==> src/rtl/lcd_text_engine.sv <==
// lcd_text_engine: HD44780-compatible character-LCD controller (8-bit bus).
// Buffers characters in a FIFO and runs the power-on init sequence. It
// tracks the cursor and auto-wraps across a ROWS x COLS display.
// Optional feature macro: LCD_CTRL_CHARS_EN. When it is defined, 0x0A is
// treated as newline and 0x0C as form-feed (clear). Otherwise every byte is
// written to the display as data.
module lcd_text_engine #(
    parameter int CLK_HZ     = 50_000_000,
    parameter int ROWS       = 2,
    parameter int COLS       = 16,
    parameter int FIFO_DEPTH = 16,
    parameter int T_PWR_CYC  = 750_000,
    parameter int T_EN_CYC   = 25,
    parameter int T_CMD_CYC  = 2_000,
    parameter int T_CLR_CYC  = 82_000
) (
    input  logic                                      clk,
    input  logic                                      rstb,
    input  logic [7:0]                                char_in,
    input  logic                                      char_valid,
    output logic                                      char_ready,
    output logic                                      busy,
    output logic [((ROWS > 1) ? $clog2(ROWS) : 1)-1:0] cursor_row,
    output logic [$clog2(COLS)-1:0]                   cursor_col,
    output logic [7:0]                                lcd_data,
    output logic                                      lcd_rs,
    output logic                                      lcd_rw,
    output logic                                      lcd_en
);

    localparam int RW    = (ROWS > 1) ? $clog2(ROWS) : 1;
    localparam int CLW   = $clog2(COLS);
    localparam int AW    = $clog2(FIFO_DEPTH);
    localparam int CNT_W = $clog2(T_PWR_CYC + T_CLR_CYC + T_CMD_CYC + T_EN_CYC + 2);

    localparam logic [CNT_W-1:0] PWR_LAST = CNT_W'(T_PWR_CYC - 1);
    localparam logic [CNT_W-1:0] EN_LAST  = CNT_W'(T_EN_CYC);
    localparam logic [CNT_W-1:0] CMD_LAST = CNT_W'(T_CMD_CYC - 1);
    localparam logic [CNT_W-1:0] CLR_LAST = CNT_W'(T_CLR_CYC - 1);
    localparam logic [AW:0]      FIFO_FULL = (AW + 1)'(FIFO_DEPTH);
    localparam logic [RW-1:0]    ROW_LAST  = RW'(ROWS - 1);
    localparam logic [CLW-1:0]   COL_LAST  = CLW'(COLS - 1);
    localparam logic [2:0]       INIT_CMDS = 3'd4;

    // Reject illegal configurations at elaboration time.
    generate
        if (ROWS != 1 && ROWS != 2 && ROWS != 4) begin : g_bad_rows
            $error("lcd_text_engine: ROWS must be 1, 2 or 4");
        end
        if (COLS < 8 || COLS > 40) begin : g_bad_cols
            $error("lcd_text_engine: COLS must be 8..40");
        end
        if (FIFO_DEPTH < 2 || (FIFO_DEPTH & (FIFO_DEPTH - 1)) != 0) begin : g_bad_depth
            $error("lcd_text_engine: FIFO_DEPTH must be a power of 2, >= 2");
        end
        if (CLK_HZ <= 0) begin : g_bad_clk
            $error("lcd_text_engine: CLK_HZ must be positive");
        end
    endgenerate

    // PWR_WAIT -> INIT -> IDLE <-> XFER -> WAIT.
    // INIT and XFER each cover the setup cycle and the enable pulse.
    // INIT is used for init commands and XFER for everything else.
    typedef enum logic [2:0] {PWR_WAIT, INIT, IDLE, XFER, WAIT} state_t;
    // What the in-flight transaction does to the cursor when its wait ends.
    typedef enum logic [1:0] {TX_CMD, TX_DATA, TX_NEWLINE, TX_CLEAR} tx_kind_t;

    // Init command for step idx; the function set depends on the row count.
    function automatic logic [7:0] init_cmd(input logic [2:0] idx);
        case (idx)
            3'd0:    return (ROWS == 1) ? 8'h30 : 8'h38;
            3'd1:    return 8'h0C;
            3'd2:    return 8'h01;
            default: return 8'h06;
        endcase
    endfunction

    // Set-DDRAM command for column 0 of row r.
    function automatic logic [7:0] set_ddram(input logic [RW-1:0] r);
        case (int'(r))
            0:       return 8'h80;
            1:       return 8'hC0;
            2:       return 8'h80 + 8'(COLS);
            default: return 8'hC0 + 8'(COLS);
        endcase
    endfunction

    // ---------------- character FIFO ----------------
    logic [7:0]    fifo_mem [FIFO_DEPTH];
    logic [AW-1:0] wr_ptr, rd_ptr;
    logic [AW:0]   fifo_count;
    logic          fifo_empty, push, pop;
    logic [7:0]    fifo_head;

    assign char_ready = (fifo_count != FIFO_FULL);
    assign fifo_empty = (fifo_count == '0);
    assign push       = char_valid && char_ready;
    assign fifo_head  = fifo_mem[rd_ptr];

    // Pointer and occupancy tracking; reset discards any buffered text.
    always_ff @(posedge clk or negedge rstb) begin
        if (!rstb) begin
            wr_ptr     <= '0;
            rd_ptr     <= '0;
            fifo_count <= '0;
        end else begin
            // NOTE: sequential state uses non-blocking assignments so every
            // flop samples pre-edge values regardless of statement order.
            if (push) wr_ptr <= wr_ptr + 1'b1;
            if (pop)  rd_ptr <= rd_ptr + 1'b1;
            case ({push, pop})
                2'b10:   fifo_count <= fifo_count + 1'b1;
                2'b01:   fifo_count <= fifo_count - 1'b1;
                default: fifo_count <= fifo_count;
            endcase
        end
    end

    // Storage write.
    // NOTE: the storage array has no reset; the pointers alone define
    // which entries are valid, so it can map to plain RAM.
    always_ff @(posedge clk) begin
        if (push) fifo_mem[wr_ptr] <= char_in;
    end

    // ---------------- sequencer ----------------
    state_t           state, state_n;
    tx_kind_t         kind, kind_n;
    logic [CNT_W-1:0] cnt, cnt_n;
    logic [2:0]       init_idx, init_idx_n;
    logic             long_wait, long_wait_n;
    logic             held_valid, held_valid_n;
    logic [7:0]       held_char, held_char_n;
    logic [RW-1:0]    row, row_n, row_inc;
    logic [CLW-1:0]   col, col_n;
    logic             pending, pending_n;
    logic [7:0]       data_n;
    logic             rs_n, en_n;
    logic             wait_done, is_newline, is_clear;

    assign row_inc   = (row == ROW_LAST) ? '0 : row + 1'b1;
    assign wait_done = (cnt == (long_wait ? CLR_LAST : CMD_LAST));

`ifdef LCD_CTRL_CHARS_EN
    assign is_newline = (fifo_head == 8'h0A);
    assign is_clear   = (fifo_head == 8'h0C);
`else
    assign is_newline = 1'b0;
    assign is_clear   = 1'b0;
`endif

    // Next-state, transaction loading and cursor bookkeeping.
    always_comb begin
        // NOTE: every variable gets a default first so that no path through
        // the case statement can infer a latch.
        state_n      = state;
        kind_n       = kind;
        cnt_n        = cnt;
        init_idx_n   = init_idx;
        long_wait_n  = long_wait;
        held_valid_n = held_valid;
        held_char_n  = held_char;
        row_n        = row;
        col_n        = col;
        pending_n    = pending;
        data_n       = lcd_data;
        rs_n         = lcd_rs;
        en_n         = 1'b0;
        pop          = 1'b0;

        case (state)
            PWR_WAIT: begin
                if (cnt == PWR_LAST) begin
                    state_n     = INIT;
                    cnt_n       = '0;
                    data_n      = init_cmd(3'd0);
                    rs_n        = 1'b0;
                    kind_n      = TX_CMD;
                    long_wait_n = 1'b0;
                    init_idx_n  = 3'd1;
                end else begin
                    cnt_n = cnt + 1'b1;
                end
            end

            INIT, XFER: begin
                // cnt 0 is the setup cycle; cnt 1..T_EN_CYC drive the strobe.
                if (cnt == EN_LAST) begin
                    state_n = WAIT;
                    cnt_n   = '0;
                end else begin
                    cnt_n = cnt + 1'b1;
                    en_n  = 1'b1;
                end
            end

            WAIT: begin
                if (wait_done) begin
                    cnt_n = '0;
                    case (kind)
                        TX_DATA: begin
                            if (col == COL_LAST) begin
                                col_n     = '0;
                                row_n     = row_inc;
                                pending_n = 1'b1;
                            end else begin
                                col_n = col + 1'b1;
                            end
                        end
                        TX_NEWLINE: begin
                            row_n = row_inc;
                            col_n = '0;
                        end
                        TX_CLEAR: begin
                            row_n = '0;
                            col_n = '0;
                        end
                        default: ;
                    endcase
                    // Chain the next transaction with no gap when one is due.
                    if (init_idx != INIT_CMDS) begin
                        state_n     = INIT;
                        data_n      = init_cmd(init_idx);
                        rs_n        = 1'b0;
                        kind_n      = TX_CMD;
                        long_wait_n = (init_idx == 3'd2);
                        init_idx_n  = init_idx + 1'b1;
                    end else if (held_valid) begin
                        state_n      = XFER;
                        data_n       = held_char;
                        rs_n         = 1'b1;
                        kind_n       = TX_DATA;
                        long_wait_n  = 1'b0;
                        held_valid_n = 1'b0;
                    end else begin
                        state_n = IDLE;
                    end
                end else begin
                    cnt_n = cnt + 1'b1;
                end
            end

            IDLE: begin
                if (!fifo_empty) begin
                    pop         = 1'b1;
                    state_n     = XFER;
                    cnt_n       = '0;
                    rs_n        = 1'b0;
                    kind_n      = TX_CMD;
                    long_wait_n = 1'b0;
                    if (is_newline) begin
                        data_n    = set_ddram(row_inc);
                        kind_n    = TX_NEWLINE;
                        pending_n = 1'b0;
                    end else if (is_clear) begin
                        data_n      = 8'h01;
                        kind_n      = TX_CLEAR;
                        long_wait_n = 1'b1;
                        pending_n   = 1'b0;
                    end else if (pending) begin
                        // Re-address the LCD after a wrap, then write the byte.
                        data_n       = set_ddram(row);
                        held_char_n  = fifo_head;
                        held_valid_n = 1'b1;
                        pending_n    = 1'b0;
                    end else begin
                        data_n = fifo_head;
                        rs_n   = 1'b1;
                        kind_n = TX_DATA;
                    end
                end
            end

            default: state_n = PWR_WAIT;
        endcase
    end

    // State and registered LCD pins; reset drops lcd_en immediately.
    always_ff @(posedge clk or negedge rstb) begin
        if (!rstb) begin
            state      <= PWR_WAIT;
            kind       <= TX_CMD;
            cnt        <= '0;
            init_idx   <= '0;
            long_wait  <= 1'b0;
            held_valid <= 1'b0;
            held_char  <= '0;
            row        <= '0;
            col        <= '0;
            pending    <= 1'b0;
            lcd_data   <= '0;
            lcd_rs     <= 1'b0;
            lcd_en     <= 1'b0;
        end else begin
            state      <= state_n;
            kind       <= kind_n;
            cnt        <= cnt_n;
            init_idx   <= init_idx_n;
            long_wait  <= long_wait_n;
            held_valid <= held_valid_n;
            held_char  <= held_char_n;
            row        <= row_n;
            col        <= col_n;
            pending    <= pending_n;
            lcd_data   <= data_n;
            lcd_rs     <= rs_n;
            lcd_en     <= en_n;
        end
    end

    assign busy       = (state != IDLE) || !fifo_empty;
    assign cursor_row = row;
    assign cursor_col = col;
    assign lcd_rw     = 1'b0;

endmodule

==> config.mk <==
export PLATFORM = asap7
export DESIGN_NAME = lcd_text_engine
export DESIGN_NICKNAME = d
export VERILOG_FILES = /design/src/rtl/lcd_text_engine.sv
export SDC_FILE = /design/constraint.sdc
export NUM_CORES = 1
export LEC_CHECK = 0
export BUFFER_PORTS_ARGS = -buffer_cell BUFx2_ASAP7_75t_R
export CORE_MARGIN = 1.2
export CORE_UTILIZATION = 55
export CORNER = BC
export CTS_CLUSTER_DIAMETER = 8
export CTS_CLUSTER_SIZE = 16
export DETAILED_ROUTE_END_ITERATION = 6
export GPL_TIMING_DRIVEN = 0
export PLACE_DENSITY = 0.81
export SYNTH_ARGS = -nofsm -noshare
export SYNTH_HDL_FRONTEND = slang
export SYNTH_SLANG_ARGS = --single-unit
==> constraint.sdc <==
# times in ps, capacitances in fF
create_clock -name clk -period 300 [get_ports clk]
set_input_delay 60 -clock clk [delete_from_list [all_inputs] [get_ports clk]]
set_output_delay 60 -clock clk [all_outputs]
set_load 0.5 [all_outputs]
* Word level (Yosys, flattened, before mapping)
Memory sizes are Yosys's and may differ from the RTL's.
Cells that the tools add are included.
** Word-level totals
- Register bits :: 67
- Bits in writable memories :: 128
- Output and inout bits :: 18
- Word-level logic and storage cells :: 145
- Memories kept :: 1
** Cells by class
- $add $sub $neg :: 8
- Eq/ne operators :: 29
- Multiplexer cells :: 65
- Bitwise operators :: 2
- Reduce and logical (&&, ||, !) cells :: 24
** Memory list
- fifo_mem :: depth 16, bits a word 8, read ports 1, clocked after memory_dff 0, write ports 1, RTL line 89 : logic [7:0] fifo_mem [FIFO_DEPTH];
** Operators with widths (count)
- $mux 20 :: 4
- $pmux 20 s4 :: 1
- $mux 8 :: 6
- $mux 1 :: 27
- $pmux 8 s3 :: 1
- $add 20x1->20 const B :: 1
- $eq 20x17->1 :: 1
- $eq 20x20->1 const B :: 1
- $eq 20x5->1 const B :: 1
- $mux 3 :: 6
- $ne 2x2->1 const B :: 9
- $pmux 6 s3 :: 1
- $mux 17 :: 1
- $pmux 8 s2 :: 1
- $reduce_and 5->1 :: 3
- $add 4x1->4 const B :: 3
- $mux 2 :: 6
- $pmux 3 s4 :: 1
- $reduce_and 4->1 :: 3
- $pmux 5 s2 :: 1
- $eq 3x2->1 const B :: 3
- $pmux 1 s3 :: 3
- $pmux 4 s2 :: 1
- $reduce_bool 2->1 :: 4
- other kinds (28) :: 39

* Logic depth before layout (Yosys ltp)
Gate-level depths: netlist (run 1).
- Word-level depth :: 5
- Mapped depth :: 12
- Gate-level depth less buffers :: 10

* Worst setup path before layout (run 1)
No wires, ideal clock.
- Path kind :: register to register
- Start point :: reg fifo_count[3]
- End point :: reg fifo_count[3]
- Arrival time :: 267.4 ps
- Setup slack :: 17.9 ps
- Stages on the path, launching flop included :: 12
- Path buffers :: 1
- Period minus slack after synthesis :: 282.1 ps
- Path through :: DFFASRHQNx1 > AND5x1 > OR3x1 > BUFx2 > NOR2x1 > FAx1 > INVx1 > FAx1 > INVx1 > AND3x1 > AO21x1 > XNOR2x2
** On the way
- Cells in the longest elaborated chain, start to end :: 5
- Elaborated cells on any way between the ends :: 11
- Classes of those cells :: 2 x add/sub; 3 x eq/ne; 3 x mux; 3 x reduce/logical
** RTL lines
- start, declared :: RTL line 91 : logic [AW:0] fifo_count;
- start signal, assigned :: RTL line 112 : 2'b10: fifo_count <= fifo_count + 1'b1;
- start signal, assigned :: RTL line 113 : 2'b01: fifo_count <= fifo_count - 1'b1;
- start signal, assigned :: RTL line 114 : default: fifo_count <= fifo_count;
- $logic_not 5->1 :: RTL line 96 : assign fifo_empty = (fifo_count == '0);
- $mux 1 :: RTL line 244 : if (!fifo_empty) begin
- $mux 1 :: RTL line 171 : case (state)
- $eq 2x1->1 / $eq 2x2->1 (equally long branches) :: RTL line 111 : case ({push, pop})
- $pmux 5 s2 / $reduce_bool 2->1 (equally long branches)
Parallel ways exist; a longest one is shown, timed or not.
A chain may end at the register's enable or synchronous reset.

* Final worst setup path (run 1)
Same ends and word-level chain as after synthesis.

==> results of run 1 <==
[layout by cell type, fill, tap and decap left out, drive strengths merged, types with 2 or more instances in the layout]
cell       synthesis  layout
AND2              54      54
AND3              30      30
AND4              10      10
AND5               6       6
AO21             168     168
AO22              10      10
AO221              3       3
AO32               5       5
AOI21             16      16
AOI22              4       4
AOI221             3       3
BUF               76     126
CKINVDC            0       9
DFFASRHQN         65      65
DFFHQN           128     128
FA                 2       2
INV               76      81
NAND2             80      80
NOR2             117     117
OA21              45      45
OA211             32      32
OAI21             12      12
OR2               12      12
OR3               40      40
OR4               22      22
OR5                8       8
TIEHI              1      65
XNOR2             17      17
XOR2               3       3
[what timing repair did]
| item | in CTS | in global routing |
|---|---|---|
| setup endpoints to repair | 1 | 1 |
| resized for setup | 1 | 2 |
| setup buffers | 0 | 5 |
| pin swaps | 0 | 1 |
[metrics by stage]
step | hold WS [ps] | instances
2_1_floorplan | 37.23 | 1114
3_3_place_gp | 38.61 | 1257
3_5_place_dp | 39.02 | 1257
4_1_cts | 11.77 | 1289
5_1_grt | 9.169 | 1294
6_report | 10.53 | 1294
[sequential cells by signal (all words and copies together) (netlist names), 3 cells and up]
register / cells
cursor_col: 4
fifo_mem: 128
init_idx: 3
cnt: 20
wr_ptr: 4
rd_ptr: 4
state: 3
lcd_data: 8
held_char: 8
fifo_count: 5
[final cells by class]
type,count,area share (%)
flip-flops and latches,193,39.51
well taps,116,2.157
clock buffers,18,2.426
multi-input cells,703,44.13
plain buffers,76,3.727
repair buffers,32,1.534
clock inverters,14,2.566
inverters,76,2.119
tie cells,66,1.840
[worst min-delay path by stage]
stage,end,slack (ps)
after floorplan,held_char[4],37
after global placement,held_char[4],39
after detailed placement,held_char[0],39
after CTS,fifo_mem[4][7],12
after global routing,fifo_mem[11][4],9
final,fifo_mem[4][7],11
[power breakdown]
group	internal (uW)	switching, uW
Clock	430	493
Combinational	776	541
Sequential	1520	270
[per-layer routing]
layer / global-route usage [%] / wire length, um / part of all wire, % / up-vias
M5: 1.817 / 43 / 1.5 / 4
M1: - / - / - / 3717
M4: 2.681 / 339 / 12 / 47
M6: 0 / 3 / 0.10 / 0
M3: 20.21 / 1396 / 49 / 670
M7: 0 / 0 / 0 / -
M2: 24.77 / 1078 / 38 / 5448
[worst max-delay path: stages, from the launching register on]
cell,delay (ps)
DFFASRHQNx1,51
AND5x2,37
OR3x1,15
BUFx2,26
NOR2x2,22
FAx1,27
INVx1,14
FAx1,23
INVx1,10
AND3x1,12
AO21x1,16
XNOR2x2,20
[logic make-up after synthesis]
kind of cell	Yosys count	share of synthesized area, %
other cells	2	0.06240
buf+inv	152	6.531
compound gates	302	21.79
xor+xnor	20	2.298
simple gates	379	24.83
fa+ha+maj	2	0.2912
flops	193	44.20
==> results_dict.tcl, run 1 <==
set metrics [dict create \
    status "finished, final reports clean" \
    nets 1178 \
    synthTopCellsByCount "167 x AO21x1, 128 x DFFHQNx1, 117 x NOR2x1" \
    cp_max_fo 9 \
    regToRegStartpoint "fifo_count[3]" \
    synth-main-ff-cell "DFFHQNx1" \
    dp_hpwl_mm 2.048 \
    yosys-top-cells-area "DFFHQNx1 27%, DFFASRHQNx1 18%, AO21x1 10%" \
    synth_top_area_share_pct 26.63 \
    synthArstFlopShare_pct 33.68 \
    crit_end "fifo_count[3]" \
    holdPathStages 2 \
    seqCellArea_um2 61.97 \
    avgSynthCellArea_um2 0.1335 \
    core_area_um2 248.6 \
    clk-insertion-delay-late_ps 70 \
    final_area_um2 156.9 \
    holdBufCountCts 0 \
    cts_buffers 17 \
    finalSetupTns_ps 0 \
    grt_max_degree 66 \
    die_x_um 18.37 \
    max-slew-margin-rel_pct 28.93 \
    vdd_drop_max_uv 11830 \
    p_leak_uw 0.09274 \
    reg2reg_depth 11 \
    drv_cap 0 \
    endpoint_kind "register" \
    n_antenna_cell 0 \
    htreeDepth 4 \
    row_count 58 \
    viasPerCell 7.640 \
    power_density_nw_per_um2 25690 \
    num_vias 9886 \
    place_area_um2 148.3 \
    crit_required_ps 352 \
    hold_viol_final 0 \
    wl_per_cell_um 2.211 \
    tightest_slew_ps 227.4 \
    syn_inst 1050 \
    synthToLayoutAreaGrowth_pct 11.89 \
    crit_start "fifo_count[3]" \
    cts_root_buf "BUFx4" \
    drv_slew 0 \
    grt-ovfl-total 0 \
    ys_seq_area_share_pct 44.20 \
    multi_input_area_um2 69.21 \
    initial_core_util_pct 56.39 \
    yosys_register_bits 193 \
    setup_viol 0 \
    grt_pass1_wl_mm 4.422 \
    place_congestion 0.5966 \
    cts_buffer_depth 2 \
    cp-start-kind "register" \
    setup_slack_ps 9.096 \
    grt_pass1_vias 8547 \
    place_ws_ps -3.607 \
    ys_warn_count 1 \
    fin_crit_sh_pct 96.97 \
    arrival_ps 343 \
    r2r_end "fifo_count[3]" \
    syn_area_um2 140.2 \
    synth_cell_types 42 \
    max_clock_freq_mhz 3438 \
    n_fill_cell 1211 \
    drc 0 \
    die_y_um 18.37 \
    drt-initial-drc-count 177 \
    path_class "register to register" \
    yosysTopAreaCell "DFFHQNx1" \
    numClockSinks 193 \
    track_usage_pct 10.12 \
    cts.clk_slew.worst_paths_ps 20 \
    p_total_uw 4029 \
    io_pins 29 \
    final_core_util_pct 63.09 \
    dieArea_um2 337.3 \
    drive_gt1_share_pct 26.66 \
    rrSetupSlack_ps 9 \
    fin_crit_ps 290.9 \
    ant_nets 0 \
    synth.most_common_cell "AO21x1" \
    finClkSkew_ps 9.270 \
    cts_tree "done" \
    firstDrtPassIters 5 \
    hold_path.class "primary input to register" \
    routed_wl_mm 2.861 \
    io_buffers 27 \
    min_from "char_in[7]" \
]
Note: power is estimated with default switching activity, not from simulation.
==> run 2, diff against run 1 <==
- CORE_UTILIZATION: 55 -> 35
- PLACE_DENSITY: 0.81 -> 0.59
==> results_dict.tcl, run 2 (synthesis results as in run 1) <==
set metrics [dict create \
    status "finished, final reports clean" \
    tightest_slew_ps 220.6 \
    synthToLayoutAreaGrowth_pct 10.97 \
    max_clock_freq_mhz 3471 \
    drv_slew 0 \
    crit_start "fifo_count[2]" \
    dieArea_um2 502.3 \
    ant_nets 0 \
    final_common_cell "AO21x1" \
    die_x_um 22.41 \
    setup_viol 0 \
    wl_m4_um 266 \
    regToRegStartpoint "fifo_count[2]" \
    p_comb_share_pct 33.7 \
    vdd_drop_max_uv 5868 \
    power_density_nw_per_um2 25120 \
    wl_m2_mm 1.337 \
    cp-start-kind "register" \
    placed_cells 1287 \
    largest_reg_flops 128 \
    r2r_end "fifo_count[3]" \
    whs_ps 10.75 \
    fin_crit_sh_pct 96.04 \
    holdPathStages 2 \
    track_usage_pct 7.431 \
    n_antenna_cell 0 \
    cts_root_buf "BUFx4" \
    path_class "register to register" \
    io_pins 29 \
    p_clk_share_pct 20.5 \
    fin_crit_ps 288.1 \
    holdBufCountCts 0 \
    row_count 73 \
    grt_setup_unrepaired "no" \
    hold_viol_final 0 \
    grt_pass1_wl_mm 4.676 \
    place_congestion 0.5920 \
    finClkSkew_ps 10.09 \
    largest_register "fifo_mem" \
    grt-ovfl-total 0 \
    grt_pass1_vias 8367 \
    cp_max_fo 9 \
    die_y_um 22.41 \
    min_from "char_in[3]" \
    p_leak_uw 0.09145 \
    endpoint_kind "register" \
    instances_no_fill 1322 \
    num_vias 9594 \
    wl_m3_mm 1.442 \
    hold_path.class "primary input to register" \
    clk-insertion-delay-late_ps 71 \
    final_cell_mix "167 x AO21x1, 128 x DFFHQNx1, 116 x NOR2x1, 100 x BUFx2, 80 x NAND2x1" \
    arrival_ps 343 \
    wl_per_cell_um 2.349 \
    htreeDepth 4 \
    switching_share_pct 31.05 \
    p_seq_share_pct 45.8 \
    cts_buffers 17 \
    top_regs "fifo_mem: 128 flops, cnt: 20 flops" \
    drive_gt1_share_pct 26.53 \
    crit_required_ps 355 \
    io_buffers 27 \
    routed_wl_mm 3.106 \
    numClockSinks 193 \
    drt-initial-drc-count 233 \
    reg2reg_depth 11 \
    switchingPower_uw 1213 \
    firstDrtPassIters 4 \
    cts.clk_slew.worst_paths_ps 18 \
    drc 0 \
    p_int_uw 2694 \
    max-slew-margin-rel_pct 31.07 \
    nets 1177 \
    worstHoldEndpoint "fifo_mem[10][3]" \
    cts_tree "done" \
    initial_core_util_pct 35.69 \
    dp_hpwl_mm 2.240 \
    viasPerCell 7.257 \
    grt_max_degree 66 \
    cts_buffer_depth 2 \
    core_area_um2 392.7 \
    rrSetupSlack_ps 12 \
    drv_cap 0 \
]
## run 2: area by class of cell
type                            count  area [um2]
Fill cell                        1935       237.2
Multi-Input combinational cell    703       69.21
Sequential cell                   193       61.97
Buffer                             76       5.832
Tap cell                          146       4.257
Clock buffer                       22       4.053
Inverter                           76       3.324
Tie cell                           66       2.887
Timing Repair Buffer               31       2.318
Clock inverter                      9       1.720
## run 2: power groups by stage
stage | Combinational (uW) | Sequential [uW] | Clock, uW
after CTS | 1300 | 1790 | 810
after detailed placement | 1290 | 1820 | 0
after floorplan | 1180 | 1790 | 0
after global routing | 1380 | 1810 | 839
final | 1320 | 1790 | 801
after global placement | 1280 | 1820 | 0
## run 2: metal layers
layer | share of wire [%] | vias to the layer above | global-route usage (%)
M1 | - | 3714 | -
M2 | 43 | 5372 | 18.20
M3 | 46 | 448 | 14.10
M4 | 8.6 | 60 | 2.452
M5 | 1.9 | 0 | 1.631
M6 | 0 | 0 | 0
M7 | 0 | - | 0
## run 2: through the flow
stage               total power (uW)  cell area, um2  worst slack (ps)  setup TNS [ps]  util (%)
floorplan                       2970           143.0             17.87               0         -
global placement                3103           149.2            -2.037          -2.037     37.99
detailed placement              3111           149.2            -3.815          -3.815     37.99
CTS                             3901           155.0             4.223               0     39.48
global route                    4024           155.6             1.853               0     39.61
finish                          3907           155.6             11.88               0     39.61
## run 2: worst max path at each step
| stage | cells past startpoint | to | slack [ps] |
|---|---|---|---|
| 2_1_floorplan | 11 | fifo_count[3] | 18 |
| 6_report | 11 | fifo_count[3] | 12 |
| 3_3_place_gp | 11 | fifo_count[3] | -2 |
| 4_1_cts | 11 | fifo_count[3] | 4 |
| 5_1_grt | 11 | fifo_count[3] | 2 |
| 3_5_place_dp | 11 | fifo_count[3] | -4 |
## run 2: timing repair
item | in CTS | in global routing
setup buffers | 0 | 4
setup endpoints to repair | 1 | 1
hold endpoints to repair | 0 | 0
resized for setup | 1 | 1
pin swaps | 0 | 1
## run 2: worst max-delay path, stage by stage, from the launching register on
cell         delay, ps
DFFASRHQNx1         51
AND5x2              38
OR3x1               15
BUFx2               26
NOR2x2              22
FAx1                27
INVx1               14
FAx1                21
INVx1                9
AND3x1              12
AO21x1              16
XNOR2x2             21
==> run 3, diff against run 2 <==
- CELL_PAD_IN_SITES_DETAIL_PLACEMENT: unset -> 0
- CELL_PAD_IN_SITES_GLOBAL_PLACEMENT: unset -> 2
- PLACE_DENSITY: 0.59 -> unset
- PLACE_DENSITY_LB_ADDON: unset -> 0.08
==> results_dict.tcl, run 3 (synthesis results as in run 1) <==
set metrics [dict create \
    core_area_um2 392.7 \
    finClkSkew_ps 5.713 \
    status "finished, final reports clean" \
    crit_required_ps 352 \
    cts_root_buf "BUFx4" \
    p_seq_share_pct 45.7 \
    path_class "register to register" \
    fin_crit_ps 285.5 \
    switchingPower_uw 1192 \
    grt_pass1_vias 8525 \
    track_usage_pct 8.453 \
    largest_register "fifo_mem" \
    setup_viol 0 \
    p_comb_share_pct 33.6 \
    max_clock_freq_mhz 3503 \
    final_cell_mix "167 x AO21x1, 128 x DFFHQNx1, 116 x NOR2x1, 103 x BUFx2, 80 x NAND2x1" \
    p_leak_uw 0.09149 \
    drc 0 \
    wl_m2_mm 1.506 \
    arrival_ps 337 \
    grt_setup_unrepaired "no" \
    place_area_um2 149.2 \
    numClockSinks 193 \
    htreeDepth 4 \
    cts_tree "done" \
    clk-insertion-delay-late_ps 69 \
    wl_m4_um 145 \
    die_y_um 22.41 \
    drt-initial-drc-count 140 \
    final_common_cell "AO21x1" \
    hold_viol_final 0 \
    critPathBufInv 3 \
    p_clk_share_pct 20.7 \
    num_vias 9578 \
    cts_buffers 17 \
    drive_gt1_share_pct 26.59 \
    io_buffers 27 \
    grt_max_degree 66 \
    fin_crit_sh_pct 95.17 \
    drv_cap 0 \
    nets 1177 \
    finalSetupTns_ps 0 \
    firstDrtPassIters 3 \
    cts.clk_slew.worst_paths_ps 16 \
    grt-ovfl-total 0 \
    p_total_uw 3900 \
    crit_slowest_cell "DFFASRHQNx1" \
    dieArea_um2 502.3 \
    hold_path.class "primary input to register" \
    n_antenna_cell 0 \
    power_density_nw_per_um2 25160 \
    largest_reg_flops 128 \
    path_delay_family "simple AND/OR/NAND/NOR gates" \
    wl_per_cell_um 2.613 \
    vdd_drop_max_uv 5627 \
    routed_wl_mm 3.457 \
    crit_start "fifo_count[4]" \
    place_congestion 0.5747 \
    synthToLayoutAreaGrowth_pct 10.55 \
    grt_pass1_wl_mm 5.110 \
    tightest_slew_ps 257.6 \
    cp_max_fo 9 \
    p_int_uw 2707 \
    drv_slew 0 \
    die_x_um 22.41 \
    ant_nets 0 \
    switching_share_pct 30.58 \
    row_count 73 \
    final_area_um2 155.0 \
    whs_ps 11.02 \
    dp_hpwl_mm 2.474 \
    wl_m3_mm 1.740 \
    max-slew-margin-rel_pct 19.51 \
    crit_chain "AND5x2, OR3x1, BUFx2, NOR2x2, FAx1, INVx1, FAx1, INVx1, AND3x1, AO21x1, XNOR2x2" \
    final_core_util_pct 39.46 \
    slowest_delay_ps 50 \
    cts_buffer_depth 2 \
    viasPerCell 7.240 \
    io_pins 29 \
    cp-start-kind "register" \
    endpoint_kind "register" \
    regToRegStartpoint "fifo_count[4]" \
    top_regs "fifo_mem: 128 flops, cnt: 20 flops" \
    min_from "char_in[3]" \
    initial_core_util_pct 35.69 \
]
==> run 3: cell count changes in the layout (fill, tap and decap cells not counted), sizes merged <==
cell and change:
CKINVDC -3, INV +2, BUF +2
==> run 3: stage by stage <==
step                std cells  setup WS [ps]
global placement         1287         -21.65
floorplan                1114          17.87
CTS                      1322          2.843
global route             1323          2.305
detailed placement       1287         -20.94
finish                   1323          14.50
==> run 3: layer usage <==
layer	part of all wire [%]	vias to the layer above	global-route usage, %
M6	0	0	0
M5	1.9	0	2.383
M7	0	-	0
M3	50	281	17.42
M2	44	5543	19.37
M1	-	3716	-
M4	4.2	38	1.910
==> run 3: worst reg2reg max path: stages (launching register included) <==
cell         delay (ps)
DFFASRHQNx1          50
AND5x2               35
OR3x1                19
BUFx2                26
NOR2x2               22
FAx1                 26
INVx1                14
FAx1                 22
INVx1                 9
AND3x1               12
AO21x1               16
XNOR2x2              20
==> run 3: worst paths after layout <==
check | slack (ps) | endpoint | cells after the start
min in group asynchronous | 28 | cnt[10] | 1
worst max register to register | 14 | fifo_count[3] | 11
worst max-delay path | 14 | fifo_count[3] | 11
worst min-delay path | 11 | fifo_mem[10][3] | 2
worst min register to register | 39 | held_char[5] | 1
max in group asynchronous | 205 | lcd_data[1] | 1
==> run 3: power groups by stage <==
| stage | Clock [uW] | Sequential [uW] | Combinational (uW) |
|---|---|---|---|
| floorplan | 0 | 1790 | 1180 |
| global placement | 0 | 1820 | 1290 |
| detailed placement | 0 | 1820 | 1290 |
| CTS | 822 | 1780 | 1320 |
| global route | 854 | 1800 | 1380 |
| finish | 807 | 1780 | 1310 |
==> run 3: cell type report <==
| type | count | area, um2 |
|---|---|---|
| plain buffers | 76 | 5.832 |
| clock buffers | 24 | 4.330 |
| clock inverters | 8 | 0.8456 |
| fillers | 2104 | 237.8 |
| inverters | 76 | 3.324 |
| multi-input cells | 703 | 69.21 |
| flip-flops and latches | 193 | 61.97 |
| well taps | 146 | 4.257 |
| tie cells | 66 | 2.887 |
| repair buffers | 31 | 2.318 |
==> run 3: what timing repair did <==
action | 4_1_cts | 5_1_grt
hold buffers | 0 | 0
gates resized for setup | 2 | 0
pin swaps | 0 | 2
setup endpoints to repair | 2 | 1
setup buffers | 3 | 1
